==> src/rtl/out_fm_fifo_to_wmst_tile_if.sv <==
// Bus bundle between the out-FM tile store adapter, the out-FM FIFO and the
// Avalon write master. The adapter takes the master modport.
interface out_fm_fifo_to_wmst_tile_if #(
    parameter int CW  = 16,
    parameter int DW  = 32,
    parameter int XAW = 32,
    parameter int XDW = 128
);
    // out-FM FIFO side
    logic           store_fifo_pop;
    logic [DW-1:0]  store_fifo_data;
    logic           store_fifo_empty;

    // write-master side
    logic           wmst_fixed_location;
    logic [XAW-1:0] wmst_write_base;
    logic [CW-1:0]  wmst_write_length;
    logic           wmst_go;
    logic           wmst_done;
    logic           wmst_user_write_buffer;
    logic [XDW-1:0] wmst_user_buffer_data;
    logic           wmst_user_buffer_full;

    modport master (
        output store_fifo_pop,
        input  store_fifo_data,
        input  store_fifo_empty,
        output wmst_fixed_location,
        output wmst_write_base,
        output wmst_write_length,
        output wmst_go,
        input  wmst_done,
        output wmst_user_write_buffer,
        output wmst_user_buffer_data,
        input  wmst_user_buffer_full
    );

    modport slave (
        input  store_fifo_pop,
        output store_fifo_data,
        output store_fifo_empty,
        input  wmst_fixed_location,
        input  wmst_write_base,
        input  wmst_write_length,
        input  wmst_go,
        output wmst_done,
        input  wmst_user_write_buffer,
        input  wmst_user_buffer_data,
        output wmst_user_buffer_full
    );
endinterface

==> src/rtl/out_fm_fifo_to_wmst_tile.sv <==
// Out-FM tile store adapter: drains one output tile from the out-FM FIFO,
// packs 32-bit words into XDW-bit beats and issues one write-master
// transaction per tile row (channel-major, then row).
module out_fm_fifo_to_wmst_tile #(
    parameter int AW   = 12,
    parameter int CW   = 16,
    parameter int DW   = 32,
    parameter int XAW  = 32,
    parameter int XDW  = 128,
    parameter int M    = 32,
    parameter int R    = 64,
    parameter int C    = 32,
    parameter int Tm   = 16,
    parameter int Tr   = 64,
    parameter int Tc   = 16,
    parameter int WCNT = XDW / DW
) (
    input  logic                          clk,
    input  logic                          rst,
    input  logic                          store_start,
    output logic                          store_done,
    input  logic [XAW-1:0]                store_base_addr,
    input  logic [CW-1:0]                 tile_base_m,
    input  logic [CW-1:0]                 tile_base_row,
    input  logic [CW-1:0]                 tile_base_col,
    out_fm_fifo_to_wmst_tile_if.master    bus
);
    localparam int BEATS = Tc / WCNT;
    localparam int IW    = (WCNT > 1) ? $clog2(WCNT) : 1;
    localparam int PW    = $clog2(WCNT + 1);

    localparam logic [XAW-1:0] ROW_STRIDE = XAW'(C * 4);
    localparam logic [XAW-1:0] CH_STRIDE  = XAW'(R * C * 4);
    localparam logic [CW-1:0]  ROW_BYTES  = CW'(Tc * 4);

    typedef enum logic [2:0] {
        S_IDLE, S_ADDR, S_GO, S_FILL, S_WAIT_DONE, S_NEXT, S_DONE
    } state_t;

    state_t                  state;
    logic [CW-1:0]           org_m, org_row, org_col;
    logic [CW-1:0]           rows_v, ch_v, r_cnt, c_cnt;
    logic [XAW-1:0]          row_addr, ch_addr;
    logic [AW-1:0]           row_pops, beat_cnt;
    logic [PW-1:0]           pack_cnt;
    logic                    pop_inflight, seen_busy, done_q;
    logic [CW-1:0]           length_q;
    logic [WCNT-1:0][DW-1:0] pack_data;

    // Clipped tile extent at the right/bottom edge of the feature map.
    logic [CW:0]    rows_left, ch_left;
    logic [CW-1:0]  rows_clip, ch_clip;
    logic [XAW-1:0] org_offset;
    logic [PW:0]    pending;
    logic           pop, push;

    assign rows_left  = (CW+1)'(R) - {1'b0, org_row};
    assign ch_left    = (CW+1)'(M) - {1'b0, org_m};
    assign rows_clip  = (rows_left < (CW+1)'(Tr)) ? rows_left[CW-1:0] : CW'(Tr);
    assign ch_clip    = (ch_left   < (CW+1)'(Tm)) ? ch_left[CW-1:0]   : CW'(Tm);
    assign org_offset = ((XAW'(org_m) * XAW'(R) + XAW'(org_row)) * XAW'(C)
                         + XAW'(org_col)) << 2;

    // Words already packed plus the one whose data arrives this cycle.
    assign pending = {1'b0, pack_cnt} + (PW+1)'(pop_inflight);
    assign pop  = (state == S_FILL) && !bus.store_fifo_empty
               && (row_pops < AW'(Tc)) && (pending < (PW+1)'(WCNT));
    assign push = (state == S_FILL) && (pack_cnt == PW'(WCNT))
               && !bus.wmst_user_buffer_full;

    assign bus.store_fifo_pop         = pop;
    assign bus.wmst_user_write_buffer = push;
    assign bus.wmst_user_buffer_data  = pack_data;
    assign bus.wmst_go                = (state == S_GO) && bus.wmst_done;
    assign bus.wmst_write_base        = row_addr;
    assign bus.wmst_write_length      = length_q;
    assign bus.wmst_fixed_location    = 1'b0;
    assign store_done                 = done_q;

    // Tile sequencer, FIFO drain and beat packing.
    // NOTE: every register here uses <=, so all reads within one edge see the
    // pre-edge values regardless of statement order.
    always_ff @(posedge clk) begin
        if (rst) begin
            state        <= S_IDLE;
            org_m        <= '0;
            org_row      <= '0;
            org_col      <= '0;
            rows_v       <= '0;
            ch_v         <= '0;
            r_cnt        <= '0;
            c_cnt        <= '0;
            row_addr     <= '0;
            ch_addr      <= '0;
            row_pops     <= '0;
            beat_cnt     <= '0;
            pack_cnt     <= '0;
            pop_inflight <= 1'b0;
            seen_busy    <= 1'b0;
            done_q       <= 1'b0;
            length_q     <= '0;
            // NOTE: the pack register drives the beat bus directly, so it is
            // cleared on reset to keep that output at zero.
            pack_data    <= '0;
        end else begin
            done_q       <= 1'b0;
            pop_inflight <= pop;
            if (pop) row_pops <= row_pops + AW'(1);
            if (pop_inflight) begin
                pack_data[pack_cnt[IW-1:0]] <= bus.store_fifo_data;
                pack_cnt                    <= pack_cnt + PW'(1);
            end

            case (state)
                S_IDLE: begin
                    if (store_start) begin
                        org_m   <= tile_base_m;
                        org_row <= tile_base_row;
                        org_col <= tile_base_col;
                        state   <= S_ADDR;
                    end
                end
                S_ADDR: begin
                    row_addr <= store_base_addr + org_offset;
                    ch_addr  <= store_base_addr + org_offset;
                    rows_v   <= rows_clip;
                    ch_v     <= ch_clip;
                    r_cnt    <= '0;
                    c_cnt    <= '0;
                    length_q <= ROW_BYTES;
                    state    <= S_GO;
                end
                S_GO: begin
                    if (bus.wmst_done) begin
                        seen_busy <= 1'b0;
                        row_pops  <= '0;
                        beat_cnt  <= '0;
                        pack_cnt  <= '0;
                        state     <= S_FILL;
                    end
                end
                S_FILL: begin
                    if (!bus.wmst_done) seen_busy <= 1'b1;
                    if (push) begin
                        pack_cnt <= '0;
                        beat_cnt <= beat_cnt + AW'(1);
                        if (beat_cnt == AW'(BEATS - 1)) state <= S_WAIT_DONE;
                    end
                end
                S_WAIT_DONE: begin
                    if (!bus.wmst_done) seen_busy <= 1'b1;
                    else if (seen_busy) state <= S_NEXT;
                end
                S_NEXT: begin
                    if (r_cnt + CW'(1) < rows_v) begin
                        r_cnt    <= r_cnt + CW'(1);
                        row_addr <= row_addr + ROW_STRIDE;
                        state    <= S_GO;
                    end else if (c_cnt + CW'(1) < ch_v) begin
                        c_cnt    <= c_cnt + CW'(1);
                        r_cnt    <= '0;
                        ch_addr  <= ch_addr + CH_STRIDE;
                        row_addr <= ch_addr + CH_STRIDE;
                        state    <= S_GO;
                    end else begin
                        done_q <= 1'b1;
                        state  <= S_DONE;
                    end
                end
                S_DONE: state <= S_IDLE;
                default: state <= S_IDLE;
            endcase
        end
    end
endmodule

==> src/flat_wrapper.sv <==
// flat-port wrapper written by rule: the top's interface ports become plain ports
module out_fm_fifo_to_wmst_tile_flat 
#(
    parameter int AW   = 12,
    parameter int CW   = 16,
    parameter int DW   = 32,
    parameter int XAW  = 32,
    parameter int XDW  = 128,
    parameter int M    = 32,
    parameter int R    = 64,
    parameter int C    = 32,
    parameter int Tm   = 16,
    parameter int Tr   = 64,
    parameter int Tc   = 16,
    parameter int WCNT = XDW / DW
)
  (clk, rst, store_start, store_done, store_base_addr, tile_base_m, tile_base_row, tile_base_col, bus_store_fifo_pop, bus_store_fifo_data, bus_store_fifo_empty, bus_wmst_fixed_location, bus_wmst_write_base, bus_wmst_write_length, bus_wmst_go, bus_wmst_done, bus_wmst_user_write_buffer, bus_wmst_user_buffer_data, bus_wmst_user_buffer_full);
  out_fm_fifo_to_wmst_tile_if #(.CW(CW), .DW(DW), .XAW(XAW), .XDW(XDW)) bus_i ();
  input  logic clk;
  input  logic rst;
  input  logic store_start;
  output logic store_done;
  input  logic [XAW-1:0] store_base_addr;
  input  logic [CW-1:0] tile_base_m;
  input  logic [CW-1:0] tile_base_row;
  input  logic [CW-1:0] tile_base_col;
  output wire logic [$bits(bus_i.store_fifo_pop)-1:0] bus_store_fifo_pop;
  input wire logic [$bits(bus_i.store_fifo_data)-1:0] bus_store_fifo_data;
  input wire logic [$bits(bus_i.store_fifo_empty)-1:0] bus_store_fifo_empty;
  output wire logic [$bits(bus_i.wmst_fixed_location)-1:0] bus_wmst_fixed_location;
  output wire logic [$bits(bus_i.wmst_write_base)-1:0] bus_wmst_write_base;
  output wire logic [$bits(bus_i.wmst_write_length)-1:0] bus_wmst_write_length;
  output wire logic [$bits(bus_i.wmst_go)-1:0] bus_wmst_go;
  input wire logic [$bits(bus_i.wmst_done)-1:0] bus_wmst_done;
  output wire logic [$bits(bus_i.wmst_user_write_buffer)-1:0] bus_wmst_user_write_buffer;
  output wire logic [$bits(bus_i.wmst_user_buffer_data)-1:0] bus_wmst_user_buffer_data;
  input wire logic [$bits(bus_i.wmst_user_buffer_full)-1:0] bus_wmst_user_buffer_full;
  assign bus_store_fifo_pop = bus_i.store_fifo_pop;
  assign bus_i.store_fifo_data = bus_store_fifo_data;
  assign bus_i.store_fifo_empty = bus_store_fifo_empty;
  assign bus_wmst_fixed_location = bus_i.wmst_fixed_location;
  assign bus_wmst_write_base = bus_i.wmst_write_base;
  assign bus_wmst_write_length = bus_i.wmst_write_length;
  assign bus_wmst_go = bus_i.wmst_go;
  assign bus_i.wmst_done = bus_wmst_done;
  assign bus_wmst_user_write_buffer = bus_i.wmst_user_write_buffer;
  assign bus_wmst_user_buffer_data = bus_i.wmst_user_buffer_data;
  assign bus_i.wmst_user_buffer_full = bus_wmst_user_buffer_full;
  out_fm_fifo_to_wmst_tile #(.AW(AW), .CW(CW), .DW(DW), .XAW(XAW), .XDW(XDW), .M(M), .R(R), .C(C), .Tm(Tm), .Tr(Tr), .Tc(Tc), .WCNT(WCNT)) u_core (.clk(clk), .rst(rst), .store_start(store_start), .store_done(store_done), .store_base_addr(store_base_addr), .tile_base_m(tile_base_m), .tile_base_row(tile_base_row), .tile_base_col(tile_base_col), .bus(bus_i));
endmodule
==> config.mk <==
export PLATFORM = ihp-sg13g2
export DESIGN_NAME = out_fm_fifo_to_wmst_tile_flat
export DESIGN_NICKNAME = d
export VERILOG_FILES = /design/src/rtl/out_fm_fifo_to_wmst_tile_if.sv /design/src/rtl/out_fm_fifo_to_wmst_tile.sv /design/src/flat_wrapper.sv
export SDC_FILE = /design/constraint.sdc
export NUM_CORES = 1
export LEC_CHECK = 0
export ABC_AREA = 1
export ABC_CLOCK_PERIOD_IN_PS = 3800
export BUFFER_PORTS_ARGS = -buffer_cell sg13g2_buf_4
export CAP_MARGIN = 20
export CORE_MARGIN = 25
export CORE_UTILIZATION = 57
export DETAILED_ROUTE_END_ITERATION = 8
export MAX_ROUTING_LAYER = Metal4
export PLACE_DENSITY = 0.8
export SLEW_MARGIN = 10
export SYNTH_ARGS = -nofsm -noshare
export SYNTH_HDL_FRONTEND = slang
export SYNTH_SLANG_ARGS = --single-unit
==> constraint.sdc <==
create_clock -name clk -period 3.8 [get_ports clk]
set_input_delay 0.76 -clock clk [delete_from_list [all_inputs] [get_ports clk]]
set_output_delay 0.76 -clock clk [all_outputs]
set_load 0.03 [all_outputs]
* Word level (Yosys, flattened, before mapping)
Cells that the tools add are included.
W data, S select, Z words.
** Word-level totals
- Output and inout bits :: 181
- Latch bits :: 0
- Word-level logic and storage cells :: 120
- Memory bits (writable) :: 0
- Bits in read-only memories :: 0
- Flip-flop bits (word level) :: 338
- Memories :: 0
** Operators by class
- Divide/modulo/power cells :: 0
- Reduce and logical (&&, ||, !) cells :: 21
- Multiply operators :: 0
- Mux-type cells :: 39
- Add/subtract/negate cells :: 13
- Shift operators :: 0
- Bitwise logic cells :: 1
- $lt $le $gt $ge :: 8
- Eq/ne operators :: 17
** Operators with widths (count)
- $bwmux W128 :: 1
- $mux W32 :: 4
- $pmux W32 S2 :: 2
- $mux W16 :: 6
- $demux W32 S2 :: 1
- $pmux W16 S2 :: 2
- $mux W12 :: 5
- $mux W3 :: 11
- $add A16 B1 Y16 const B :: 2
- $add A32 B14 Y32 const B :: 1
- $add A32 B32 Y32 :: 1
- $add A32 B8 Y32 const B :: 1
- $lt A16 B16 Y1 :: 2
- $add A30 B16 Y30 :: 1
- $add A12 B1 Y12 const B :: 2
- $pmux W12 S2 :: 1
- $add A22 B16 Y23 :: 1
- $pmux W3 S6 :: 1
- $lt A17 B5 Y1 const B :: 1
- $lt A17 B7 Y1 const B :: 1
- $sub A6 B16 Y17 const A :: 1
- $sub A7 B16 Y17 const A :: 1
- $ne A2 B2 Y1 const B :: 7
- $eq A12 B2 Y1 const B :: 1
- other kinds (24) :: 42

* Longest topological paths before layout
Gate-level depths: netlist (run 1).
- Word-level depth :: 7
- Gate-level depth with buffers :: 39
- Mapped depth without buffers :: 36

* Least setup slack after synthesis (run 1)
No wires, ideal clock.
- Path type :: in2reg
- Start point :: input store_base_addr[2]
- End point :: register u_core.row_addr[31], in the netlist u_core.bus.wmst_write_base[31]
- Data arrival time :: 2.926 ns
- Setup slack :: 0.750 ns
- Buffers on the path :: 0
- Setup time :: 0.124 ns
- Cell stages on the path :: 34
- Cells stage by stage :: nand2_2 o21ai_1 nand2_1 nand3_1 nand3_1 nand2_2 nand2_1 nand2_1 nand3_1 nand2_1 nand2_1 nand2_1 nand3_1 nand2_2 nand3_1 nand2_1 nand3_1 nand2_2 nand3_1 a21oi_2 nand2_1 nand2_2 nand2_1 nand2_1 nand2_2 nand2_2 nand2_2 nand2_2 nand2_2 nand2_2 nand2_2 nand2_2 nand3_1 a21oi_1
** On the way
- Cells in the longest elaborated chain, start to end :: 2
** RTL lines
- start: declaration :: RTL line flat_wrapper.sv:23 : input logic [XAW-1:0] store_base_addr;
- $add A32 B32 Y32 :: RTL line out_fm_fifo_to_wmst_tile.sv:124 : row_addr <= store_base_addr + org_offset;
- $pmux W32 S2 :: RTL line out_fm_fifo_to_wmst_tile.sv:114 : case (state)
- end signal: assignment :: RTL line out_fm_fifo_to_wmst_tile.sv:124
- end signal: assignment :: RTL line out_fm_fifo_to_wmst_tile.sv:157 : row_addr <= row_addr + ROW_STRIDE;
- end signal: assignment :: RTL line out_fm_fifo_to_wmst_tile.sv:163 : row_addr <= ch_addr + CH_STRIDE;
- end: declaration :: RTL line out_fm_fifo_to_wmst_tile.sv:43 : logic [XAW-1:0] row_addr, ch_addr;
No other way between the ends.
A chain may end at the register's enable or synchronous reset.

* Worst setup path in the final report (run 1)
- Start point :: register u_core.org_row[0]
- End point :: register u_core.ch_addr[30]
** On the way
- Cells in the longest elaborated chain, start to end :: 4
** RTL lines
- start: declaration :: RTL line out_fm_fifo_to_wmst_tile.sv:41 : logic [CW-1:0] org_m, org_row, org_col;
- start signal: assignment :: RTL line out_fm_fifo_to_wmst_tile.sv:118 : org_row <= tile_base_row;
- $add A22 B16 Y23 :: RTL line out_fm_fifo_to_wmst_tile.sv:61 : assign org_offset = ((XAW'(org_m) * XAW'(R) + XAW'(org_row)) * XAW'(C)
- $add A30 B16 Y30 :: RTL line out_fm_fifo_to_wmst_tile.sv:62 : + XAW'(org_col)) << 2;
- $add A32 B32 Y32 :: RTL line out_fm_fifo_to_wmst_tile.sv:125 : ch_addr <= store_base_addr + org_offset;
- $pmux W32 S2 :: RTL line out_fm_fifo_to_wmst_tile.sv:114
- end signal: assignment :: RTL line out_fm_fifo_to_wmst_tile.sv:125
- end signal: assignment :: RTL line out_fm_fifo_to_wmst_tile.sv:162 : ch_addr <= ch_addr + CH_STRIDE;
- end: declaration :: RTL line out_fm_fifo_to_wmst_tile.sv:43
No other way between the ends.

==> results of run 1 <==
-- per-layer routing --
| layer | global-route usage, % | wire [um] |
|---|---|---|
| Metal2 | 29.1 | 39200 |
| Metal3 | 17.0 | 30500 |
| Metal4 | 0.589 | 3480 |
| Metal5 | - | 0 |
-- registers in the layout, indices dropped and copies added (netlist names), 3 cells and up --
| name | cells |
|---|---|
| u_core.org_col | 16 |
| u_core.pack_cnt | 3 |
| u_core.state | 3 |
| u_core.beat_cnt | 12 |
| u_core.r_cnt | 16 |
| u_core.org_row | 16 |
| u_core.c_cnt | 16 |
| u_core.org_m | 16 |
| u_core.ch_addr | 32 |
| u_core.bus.wmst_user_buffer_data | 128 |
| u_core.ch_v | 5 |
| u_core.row_pops | 12 |
| u_core.rows_v | 7 |
| u_core.bus.wmst_write_base | 32 |
-- synthesized netlist by cell type (16+ instances only) --
cell        n  area (um2)
nor3_1     56         508
nor2_2     19         207
inv_1     371        2020
nand3b_1   16         203
dfrbpq_1  318       15600
nand3_1    70         635
o21ai_1   263        2390
nand2_1   229        1660
xor2_1     20         290
nor2b_1    25         227
xnor2_1    54         784
nor2_1    159        1150
buf_8      18         425
buf_1     111         806
a221oi_1   24         348
nand2b_1   29         263
nand2_2    37         403
a22oi_1    16         174
a21oi_1   312        2830
-- final cells by class --
cell class | count | share of cell area, %
clock buffers | 49 | 5.05
inverters | 381 | 5.39
tie cells | 334 | 6.05
repair buffers | 425 | 12.8
multi-input cells | 1389 | 31.8
flip-flops and latches | 318 | 38.9
clock inverters | 1 | 0.0181
-- per-stage QoR --
step,utilization [%],instance area [um2],cells
floorplan,-,34600,2573
global placement,68.6,38000,2845
detailed placement,68.6,38000,2845
CTS,72.2,40100,2895
global route,72.3,40100,2897
finish,72.3,40100,2897
-- kinds of logic (layout without fill, tap and decap cells) --
group	count (synthesis)	after routing	share of synthesized area, %
AND/OR/NAND/NOR	692	692	18.1
AO/OA/AOI/OAI	623	623	18.2
buffers and inverters	532	856	11.9
flip-flops	318	318	48.4
XOR/XNOR	74	74	3.34
other	2	334	0.0451
-- path summary, 6_finish.rpt --
path	to	slack, ns	cells past startpoint
hold reg to reg	u_core.row_pops[10]$_SDFF_PP0_	0.28	1
hold / removal	u_core.row_pops[10]$_SDFF_PP0_	0.28	1
setup / recovery	u_core.ch_addr[30]$_SDFFE_PP0P_	0.38	29
setup reg to reg	u_core.ch_addr[30]$_SDFFE_PP0P_	0.38	29
-- what timing repair did --
item                                   CTS  global route
endpoints found under the hold margin    0             0
setup endpoints to repair                0             1
gates resized for setup                  0             0
setup buffers                            0             2
-- power breakdown --
part / switching, mW / internal, mW
clock: 0.956 / 1.70
combinational: 1.94 / 1.08
sequential: 0.270 / 5.22
total: 3.16 / 8.00
-- cells in the final DEF, fill, tap and decap left out, types with 16 or more instances in the layout --
cell      count
inv_1       371
dfrbpq_1    318
tiehi       318
a21oi_1     312
buf_4       282
o21ai_1     263
nand2_1     229
nor2_1      159
buf_1       140
nand3_1      70
nor3_1       56
xnor2_1      54
buf_16       40
nand2_2      37
nand2b_1     29
nor2b_1      25
a221oi_1     24
xor2_1       20
nor2_2       19
nand3b_1     16
a22oi_1      16
tielo        16
==> flow_metrics.env, run 1 <==
export IMPL_max_vdd_ir_drop_mv=8.53
export IMPL_timing_critical_path_from_type="register"
export IMPL_critical_path_arrival_ns=3.59
export IMPL_postSynthAreaPerCell_um2=14.4
export IMPL_vias=16100
export IMPL_yosysWarnings=1
export IMPL_floorplan_initialDensity_pct=58.0
export IMPL_drc=0
export IMPL_total_die_area_mm2=0.0827
export IMPL_share_of_the_yosys_chip_area_belonging_to_registers_pct=48.4
export IMPL_fanout_violations=0
export IMPL_synthCells=2241
export IMPL_crit_type="reg -> reg"
export IMPL_register_area_mm2=0.0156
export IMPL_clock_tree_buffer_depth=3
export IMPL_grt_antenna_before_repair=0
export IMPL_clock_skews_ns=0.00877
export IMPL_reg2reg_from="u_core.org_row[0]$_SDFFE_PP0P_"
export IMPL_via_to_cell_ratio=5.57
export IMPL_overflow=0
export IMPL_timing_slew_headroom_pct=77.8
export IMPL_cp_startpoint="u_core.org_row[0]$_SDFFE_PP0P_"
export IMPL_die_width_um=288
export IMPL_cts_reportedPaths_clkPinSlew_ns=0.02
export IMPL_die_height_um=288
export IMPL_number_of_buffers_inserted_for_hold_repair_after_clock_tree_synthesis=0
export IMPL_insertedDiodeCount=0
export IMPL_yosys_cell_types_count=37
export IMPL_area_growth_from_synthesis_to_layout_pct=24.7
export IMPL_final_max_slew_viol_count=0
export IMPL_layout_setup_ws_ns=0.382
export IMPL_static_leakage_power_nw=1210
export IMPL_syn_area_mm2=0.0322
export IMPL_ratio_of_cells_with_drive_above_1_in_the_final_layout_pct=14.2
export IMPL_first_pass_iteration_count_of_the_detailed_router=5
export IMPL_grt_pass1_wl_mm=111
export IMPL_wl_per_cell_um=25.2
export IMPL_drtAntennaViolNets=0
export IMPL_p_per_area_mw_per_mm2=278
export IMPL_max_slew_worst_pin_slew_ns=0.555
export IMPL_path_max_fanout=7
export IMPL_final_min_period_over_clock_period_pct=89.9
export IMPL_cts_inserted_buffers=49
export IMPL_core_mm2=0.0555
export IMPL_clock_sinks=318
export IMPL_period_minus_slack_ns=3.42
export IMPL_grt_setup_unrepaired="false"
export IMPL_number_of_inserted_filler_cells_in_the_final_layout=2599
export IMPL_synth_top_flop_cell="dfrbpq_1"
export IMPL_tapcell_inserted=0
export IMPL_gp_routability_congestion=0.722
export IMPL_timing_critical_path_buf_inv=0
export IMPL_h_tree_depth=3
export IMPL_gr_usage_all_layers_pct=15.7
export IMPL_worst_hold_path_type="reg -> reg"
export IMPL_routed_wl_mm=73.1
export IMPL_run_status="finished, final reports clean"
export IMPL_yosys_register_bits=318
export IMPL_num_rows=62
export IMPL_grt_start_max_net_pins=9
export IMPL_end_kind="register"
export IMPL_dpl_hpwl_mm=60.4
export IMPL_crit_path_frequent_cell="nand2_2"
export IMPL_post_route_hold_slack_ns=0.276
export IMPL_drtIter0Drc=1065
export IMPL_count_of_max_cap_constraint_violations=0
export IMPL_fin_total_pwr_mw=11.2
export IMPL_clock_fmax_mhz=293
export IMPL_max_stage_delay_ns=0.29
export IMPL_timing_critical_path_max_delay_family="simple AND/OR/NAND/NOR gates"
export IMPL_via_count_of_the_first_global_routing_pass=16100
export IMPL_setup_viol=0
export IMPL_setup_total_negative_slack_ns=0
export IMPL_io_pin_count=299
export IMPL_worst_skew_pair_late_latency_ns=0.31
export IMPL_multi_input_combinational_cell_area_mm2=0.0127
export IMPL_tritoncts="done"
export IMPL_worst_ep_required_time_ns=3.97
export IMPL_critPathSlowestCell="dfrbpq_1"
export IMPL_clock_tree_root_cell="buf_8"
export IMPL_timing_hold_violations_final=0
export IMPL_timing_hold_worst_start="u_core.row_pops[10]$_SDFF_PP0_"
export IMPL_io_buffers=282
export IMPL_design_final_nets=3016
export IMPL_pre_cts_slack_ns=0.203
Note: power is estimated with default switching activity, not from simulation.
==> run 2: changes to the inputs <==
--- a/config.mk
+++ b/config.mk
@@ -14,6 +14,7 @@
 export DETAILED_ROUTE_END_ITERATION = 8
 export MAX_ROUTING_LAYER = Metal4
 export PLACE_DENSITY = 0.8
+export RECOVER_POWER = 50
 export SLEW_MARGIN = 10
 export SYNTH_ARGS = -nofsm -noshare
 export SYNTH_HDL_FRONTEND = slang
==> flow_metrics.env, run 2 (synthesized netlist as in run 1, its figures left out) <==
export IMPL_worst_ep_required_time_ns=3.97
export IMPL_final_min_period_over_clock_period_pct=90.0
export IMPL_cts_repair_resized=0
export IMPL_max_slew_worst_pin_slew_ns=0.562
export IMPL_max_stage_delay_ns=0.29
export IMPL_total_die_area_mm2=0.0827
export IMPL_routed_wl_mm=73.6
export IMPL_overflow=0
export IMPL_fin_total_pwr_mw=11.1
export IMPL_timing_critical_path_buf_inv=0
export IMPL_drtAntennaViolNets=0
export IMPL_gp_routability_congestion=0.722
export IMPL_layout_cells_most_common="inv_1"
export IMPL_switching_power_mw=3.15
export IMPL_p_per_area_mw_per_mm2=284
export IMPL_count_of_max_cap_constraint_violations=0
export IMPL_final_max_slew_viol_count=0
export IMPL_grt_pass1_wl_mm=111
export IMPL_gr_usage_all_layers_pct=15.7
export IMPL_area_growth_from_synthesis_to_layout_pct=21.1
export IMPL_cts_inserted_buffers=49
export IMPL_h_tree_depth=3
export IMPL_die_width_um=288
export IMPL_ratio_of_cells_with_drive_above_1_in_the_final_layout_pct=8.63
export IMPL_critPathSlowestCell="dfrbpq_1"
export IMPL_crit_type="reg -> reg"
export IMPL_clock_sinks=318
export IMPL_grt_antenna_before_repair=0
export IMPL_end_kind="register"
export IMPL_setup_viol=0
export IMPL_first_pass_iteration_count_of_the_detailed_router=5
export IMPL_run_status="finished, final reports clean"
export IMPL_share_seq_of_total_power_pct=49.5
export IMPL_timing_hold_violations_final=0
export IMPL_tritoncts="done"
export IMPL_fanout_violations=0
export IMPL_cts_setup_buffers=0
export IMPL_floorplan_initialDensity_pct=58.0
export IMPL_number_of_buffers_inserted_for_hold_repair_after_clock_tree_synthesis=0
export IMPL_number_of_inserted_filler_cells_in_the_final_layout=2730
export IMPL_clock_tree_root_cell="buf_8"
export IMPL_insertedDiodeCount=0
export IMPL_grt_setup_unrepaired="false"
export IMPL_grt_start_max_net_pins=9
export IMPL_pwr_share_clk_pct=24.0
export IMPL_post_route_hold_slack_ns=0.276
export IMPL_max_vdd_ir_drop_mv=8.34
export IMPL_internal_power_mw=7.92
export IMPL_number_of_flip_flops_in_the_largest_register=128
export IMPL_tapcell_inserted=0
export IMPL_io_pin_count=299
export IMPL_dpl_hpwl_mm=60.4
export IMPL_timing_slew_headroom_pct=77.6
export IMPL_drtIter0Drc=1053
export IMPL_via_to_cell_ratio=5.58
export IMPL_critical_path_arrival_ns=3.59
export IMPL_num_rows=62
export IMPL_clock_skews_ns=0.00972
export IMPL_wl_per_cell_um=25.4
export IMPL_period_minus_slack_ns=3.42
export IMPL_design_final_nets=3016
export IMPL_via_count_of_the_first_global_routing_pass=16100
export IMPL_timing_critical_path_from_type="register"
export IMPL_setup_total_negative_slack_ns=0
export IMPL_clock_fmax_mhz=293
export IMPL_worst_skew_pair_late_latency_ns=0.31
export IMPL_layout_cells_most_common_list="inv_1 (371), dfrbpq_1 (318), tiehi (318)"
export IMPL_vias=16200
export IMPL_worst_hold_path_type="reg -> reg"
export IMPL_path_max_fanout=7
export IMPL_cts_reportedPaths_clkPinSlew_ns=0.02
export IMPL_crit_path_frequent_cell="nand2_2"
export IMPL_die_height_um=288
export IMPL_static_leakage_power_nw=1240
export IMPL_core_mm2=0.0555
export IMPL_drc=0
export IMPL_clock_tree_buffer_depth=3
export IMPL_io_buffers=282
export IMPL_switching_share_pct=28.5
export IMPL_p_comb_share_pct=26.5
export IMPL_timing_critical_path_max_delay_family="simple AND/OR/NAND/NOR gates"
-- run 2: cell count changes in the layout (fill, tap and decap cells not counted) --
| cell | previous run | this run |
|---|---|---|
| buf_1 | 140 | 302 |
| buf_2 | 2 | 0 |
| buf_4 | 282 | 122 |
-- run 2: power groups by stage --
stage / Clock (mW) / Combinational (mW) / Sequential (mW)
2_1_floorplan: 0 / 2.16 / 5.55
6_report: 2.65 / 2.93 / 5.48
4_1_cts: 2.68 / 2.99 / 5.49
3_3_place_gp: 0 / 2.88 / 5.51
3_5_place_dp: 0 / 2.97 / 5.53
5_1_grt: 2.80 / 3.26 / 5.53
-- run 2: final cells by class --
| type | instances | area (um2) | area share [%] |
|---|---|---|---|
| tie cells | 334 | 2420 | 6.23 |
| clock inverters | 1 | 7.26 | 0.0186 |
| inverters | 381 | 2160 | 5.55 |
| repair buffers | 425 | 3990 | 10.2 |
| flip-flops and latches | 318 | 15600 | 40.0 |
| multi-input cells | 1389 | 12700 | 32.7 |
| clock buffers | 49 | 2030 | 5.21 |
-- run 2: worst register-to-register path: cells and delay by family (launching register included) --
kind                      cells  stage delay (ns)
and+or+nand+nor              23             2.13
xor gates and xnor gates      1             0.22
AOI/OAI and AO/OA             5             0.65
DFF                           1             0.29
-- run 2: path summary, 6_finish.rpt --
path                                                      from                         endpoint  slack, ns  depth (start not counted)
worst min-delay path            u_core.row_pops[10]$_SDFF_PP0_   u_core.row_pops[10]$_SDFF_PP0_       0.28                          1
worst max register to register  u_core.org_row[0]$_SDFFE_PP0P_  u_core.ch_addr[30]$_SDFFE_PP0P_       0.38                         29
worst max-delay path            u_core.org_row[0]$_SDFFE_PP0P_  u_core.ch_addr[30]$_SDFFE_PP0P_       0.38                         29
worst min register to register  u_core.row_pops[10]$_SDFF_PP0_   u_core.row_pops[10]$_SDFF_PP0_       0.28                          1
-- run 2: per-layer routing --
layer | vias to the layer above | part of all wire (%) | wire length, um | track usage (%)
Metal2 | 7246 | 53 | 39300 | 29.1
Metal4 | 0 | 4.6 | 3380 | 0.589
Metal5 | - | 0 | 0 | -
Metal3 | 482 | 42 | 30900 | 17.0
Metal1 | 8441 | - | - | -
-- run 2: per-stage QoR --
stage	cell area (um2)	util (%)	cells	setup WS, ns
3_5_place_dp	38000	68.6	2845	0.203
2_1_floorplan	34600	-	2573	0.750
6_report	38900	70.2	2897	0.381
5_1_grt	38900	70.2	2897	0.0464
3_3_place_gp	38000	68.6	2845	0.302
4_1_cts	40100	72.2	2895	0.327
==> run 3: changes to the inputs <==
--- a/config.mk
+++ b/config.mk
@@ -6,14 +6,14 @@
 export NUM_CORES = 1
 export LEC_CHECK = 0
 export ABC_AREA = 1
-export ABC_CLOCK_PERIOD_IN_PS = 3800
+export ABC_CLOCK_PERIOD_IN_PS = 3950
 export BUFFER_PORTS_ARGS = -buffer_cell sg13g2_buf_4
 export CAP_MARGIN = 20
 export CORE_MARGIN = 25
-export CORE_UTILIZATION = 57
+export CORE_UTILIZATION = 60
 export DETAILED_ROUTE_END_ITERATION = 8
 export MAX_ROUTING_LAYER = Metal4
-export PLACE_DENSITY = 0.8
+export PLACE_DENSITY = 0.84
 export RECOVER_POWER = 50
 export SLEW_MARGIN = 10
 export SYNTH_ARGS = -nofsm -noshare
==> constraint.sdc (replaced) <==
create_clock -name clk -period 3.95 [get_ports clk]
set_input_delay 0.79 -clock clk [delete_from_list [all_inputs] [get_ports clk]]
set_output_delay 0.79 -clock clk [all_outputs]
set_load 0.03 [all_outputs]
==> flow_metrics.env, run 3 (synthesized netlist as in run 1, its figures left out) <==
export IMPL_reg2reg_from="u_core.c_cnt[0]$_SDFFE_PP0P_"
export IMPL_worst_ep_required_time_ns=4.13
export IMPL_drtAntennaViolNets=0
export IMPL_metal2Wirelength_mm=39.6
export IMPL_timing_hold_violations_final=0
export IMPL_via_count_of_the_first_global_routing_pass=16200
export IMPL_timing_critical_path_from_type="register"
export IMPL_total_die_area_mm2=0.0792
export IMPL_io_pin_count=299
export IMPL_pre_cts_slack_ns=0.332
export IMPL_via_to_cell_ratio=5.74
export IMPL_total_metal3_wirelength_after_detailed_routing_mm=30.5
export IMPL_timing_reg2reg_setup_slack_ns=0.41
export IMPL_layout_setup_ws_ns=0.407
export IMPL_tritoncts="done"
export IMPL_timing_slew_headroom_pct=74.9
export IMPL_worst_hold_path_type="reg -> reg"
export IMPL_routed_wl_mm=74.9
export IMPL_insertedDiodeCount=0
export IMPL_clock_skews_ns=0.0118
export IMPL_die_height_um=282
export IMPL_wl_metal4_mm=4.85
export IMPL_gr_usage_all_layers_pct=16.5
export IMPL_worst_skew_pair_late_latency_ns=0.31
export IMPL_floorplan_initialDensity_pct=61.4
export IMPL_ratio_of_cells_with_drive_above_1_in_the_final_layout_pct=8.46
export IMPL_gp_routability_congestion=0.710
export IMPL_clock_tree_root_cell="buf_8"
export IMPL_p_per_area_mw_per_mm2=273
export IMPL_drc=0
export IMPL_end_kind="register"
export IMPL_critical_path_arrival_ns=3.72
export IMPL_core_mm2=0.0524
export IMPL_cts_inserted_buffers=49
export IMPL_grt_setup_unrepaired="false"
export IMPL_max_vdd_ir_drop_mv=5.85
export IMPL_setup_viol=0
export IMPL_layoutNonFillerInstCount=2896
export IMPL_wl_per_cell_um=25.9
export IMPL_static_leakage_power_nw=1070
export IMPL_crit_type="reg -> reg"
export IMPL_h_tree_depth=3
export IMPL_drtIter0Drc=1153
export IMPL_vias=16600
export IMPL_io_buffers=282
export IMPL_layout_cells_most_common="inv_1"
export IMPL_grt_antenna_before_repair=0
export IMPL_first_pass_iteration_count_of_the_detailed_router=5
export IMPL_number_of_flip_flops_in_the_largest_register=128
export IMPL_hold_path_cell_count=1
export IMPL_holdPathEnd="u_core.row_pops[9]$_SDFF_PP0_"
export IMPL_area_growth_from_synthesis_to_layout_pct=20.9
export IMPL_tapcell_inserted=0
export IMPL_number_of_inserted_filler_cells_in_the_final_layout=2402
export IMPL_overflow=0
export IMPL_final_max_slew_viol_count=0
export IMPL_placed_instances=2846
export IMPL_period_minus_slack_ns=3.54
export IMPL_design_final_nets=3015
export IMPL_clock_sinks=318
export IMPL_num_rows=60
export IMPL_count_of_max_cap_constraint_violations=0
export IMPL_cts_repair_resized=0
export IMPL_grt_start_max_net_pins=9
export IMPL_r2r_worst_path_cells=27
export IMPL_register_area_mm2=0.0156
export IMPL_max_slew_worst_pin_slew_ns=0.630
export IMPL_clock_tree_buffer_depth=3
export IMPL_path_max_fanout=8
export IMPL_cts_reportedPaths_clkPinSlew_ns=0.02
export IMPL_multi_input_combinational_cell_area_mm2=0.0127
export IMPL_layout_cells_most_common_list="inv_1 (371), dfrbpq_1 (318), tiehi (318)"
export IMPL_setup_total_negative_slack_ns=0
export IMPL_clock_fmax_mhz=282
export IMPL_timing_hold_worst_start="u_core.row_pops[9]$_SDFF_PP0_"
export IMPL_dpl_hpwl_mm=61.5
export IMPL_die_width_um=282
export IMPL_run_status="finished, final reports clean"
export IMPL_number_of_buffers_inserted_for_hold_repair_after_clock_tree_synthesis=0
export IMPL_final_min_period_over_clock_period_pct=89.7
export IMPL_cts_setup_buffers=0
export IMPL_fanout_violations=0
export IMPL_grt_pass1_wl_mm=114
export IMPL_timing_rr_end="u_core.ch_addr[24]$_SDFFE_PP0P_"
run 3: changes by cell type in the layout (fill, tap and decap cells not counted), sizes merged:
| cell | before | now |
|---|---|---|
| buf | 474 | 471 |
| dlygate4sd2 | 0 | 2 |
run 3: final cells by class:
| type | instances | share of cell area, % |
|---|---|---|
| Sequential cell | 318 | 40.1 |
| Clock inverter | 1 | 0.0187 |
| Clock buffer | 49 | 5.21 |
| Multi-Input combinational cell | 1389 | 32.8 |
| Inverter | 381 | 5.56 |
| Timing Repair Buffer | 424 | 10.1 |
| Tie cell | 334 | 6.23 |
run 3: layer usage:
layer	global-route usage [%]	part of all wire, %	vias to the layer above
Metal1	-	-	8441
Metal2	31.6	53	7486
Metal3	17.1	41	683
Metal4	0.638	6.5	0
Metal5	-	0	-
run 3: stage by stage:
step,instance area [um2],hold slack (ns),power [mW],utilization [%]
6_report,38900,0.275,10.6,74.3
5_1_grt,38900,0.285,11.1,74.3
4_1_cts,40100,0.277,10.7,76.5
3_5_place_dp,38000,0.269,8.16,72.7
3_3_place_gp,38000,0.267,8.05,72.7
2_1_floorplan,34600,0.257,7.42,-
run 3: power by group:
group | internal (mW) | switching (mW)
clock network | 1.64 | 0.925
logic | 0.941 | 1.85
registers | 5.02 | 0.256
total | 7.60 | 3.03
run 3: worst max-delay path by stage:
| stage | to | slack (ns) | startpoint | depth (start not counted) |
|---|---|---|---|---|
| floorplan | u_core.bus.wmst_write_base[31]$_SDFFE_PP0P_ | 0.87 | store_base_addr[2] | 34 |
| global placement | u_core.bus.wmst_write_base[31]$_SDFFE_PP0P_ | 0.46 | store_base_addr[2] | 35 |
| detailed placement | u_core.bus.wmst_write_base[31]$_SDFFE_PP0P_ | 0.33 | store_base_addr[2] | 35 |
| CTS | u_core.ch_addr[21]$_SDFFE_PP0P_ | 0.45 | u_core.r_cnt[0]$_SDFFE_PP0P_ | 27 |
| global route | u_core.c_cnt[2]$_SDFFE_PP0P_ | 0.009 | u_core.r_cnt[0]$_SDFFE_PP0P_ | 27 |
| finish | u_core.ch_addr[24]$_SDFFE_PP0P_ | 0.41 | u_core.c_cnt[0]$_SDFFE_PP0P_ | 27 |
run 3: critical path: stages, from the launching register on:
cell and delay [ns]:
dfrbpq_1 0.23, nand2_1 0.11, nor2_1 0.11, inv_1 0.06, nor3_1 0.14, inv_1 0.07
nor2_1 0.10, inv_1 0.07, nor2_1 0.10, nand2_1 0.09, nor2_1 0.12, nand2_2 0.08
nor2_1 0.07, inv_1 0.07, nor2_2 0.08, inv_1 0.07, nor3_1 0.18, nand2b_1 0.12
nand4_1 0.11, nor3_1 0.16, nor2_1 0.09, nor2_2 0.28, inv_16 0.06, nor2_2 0.21
buf_1 0.23, buf_1 0.22, o21ai_1 0.10, a21oi_1 0.07
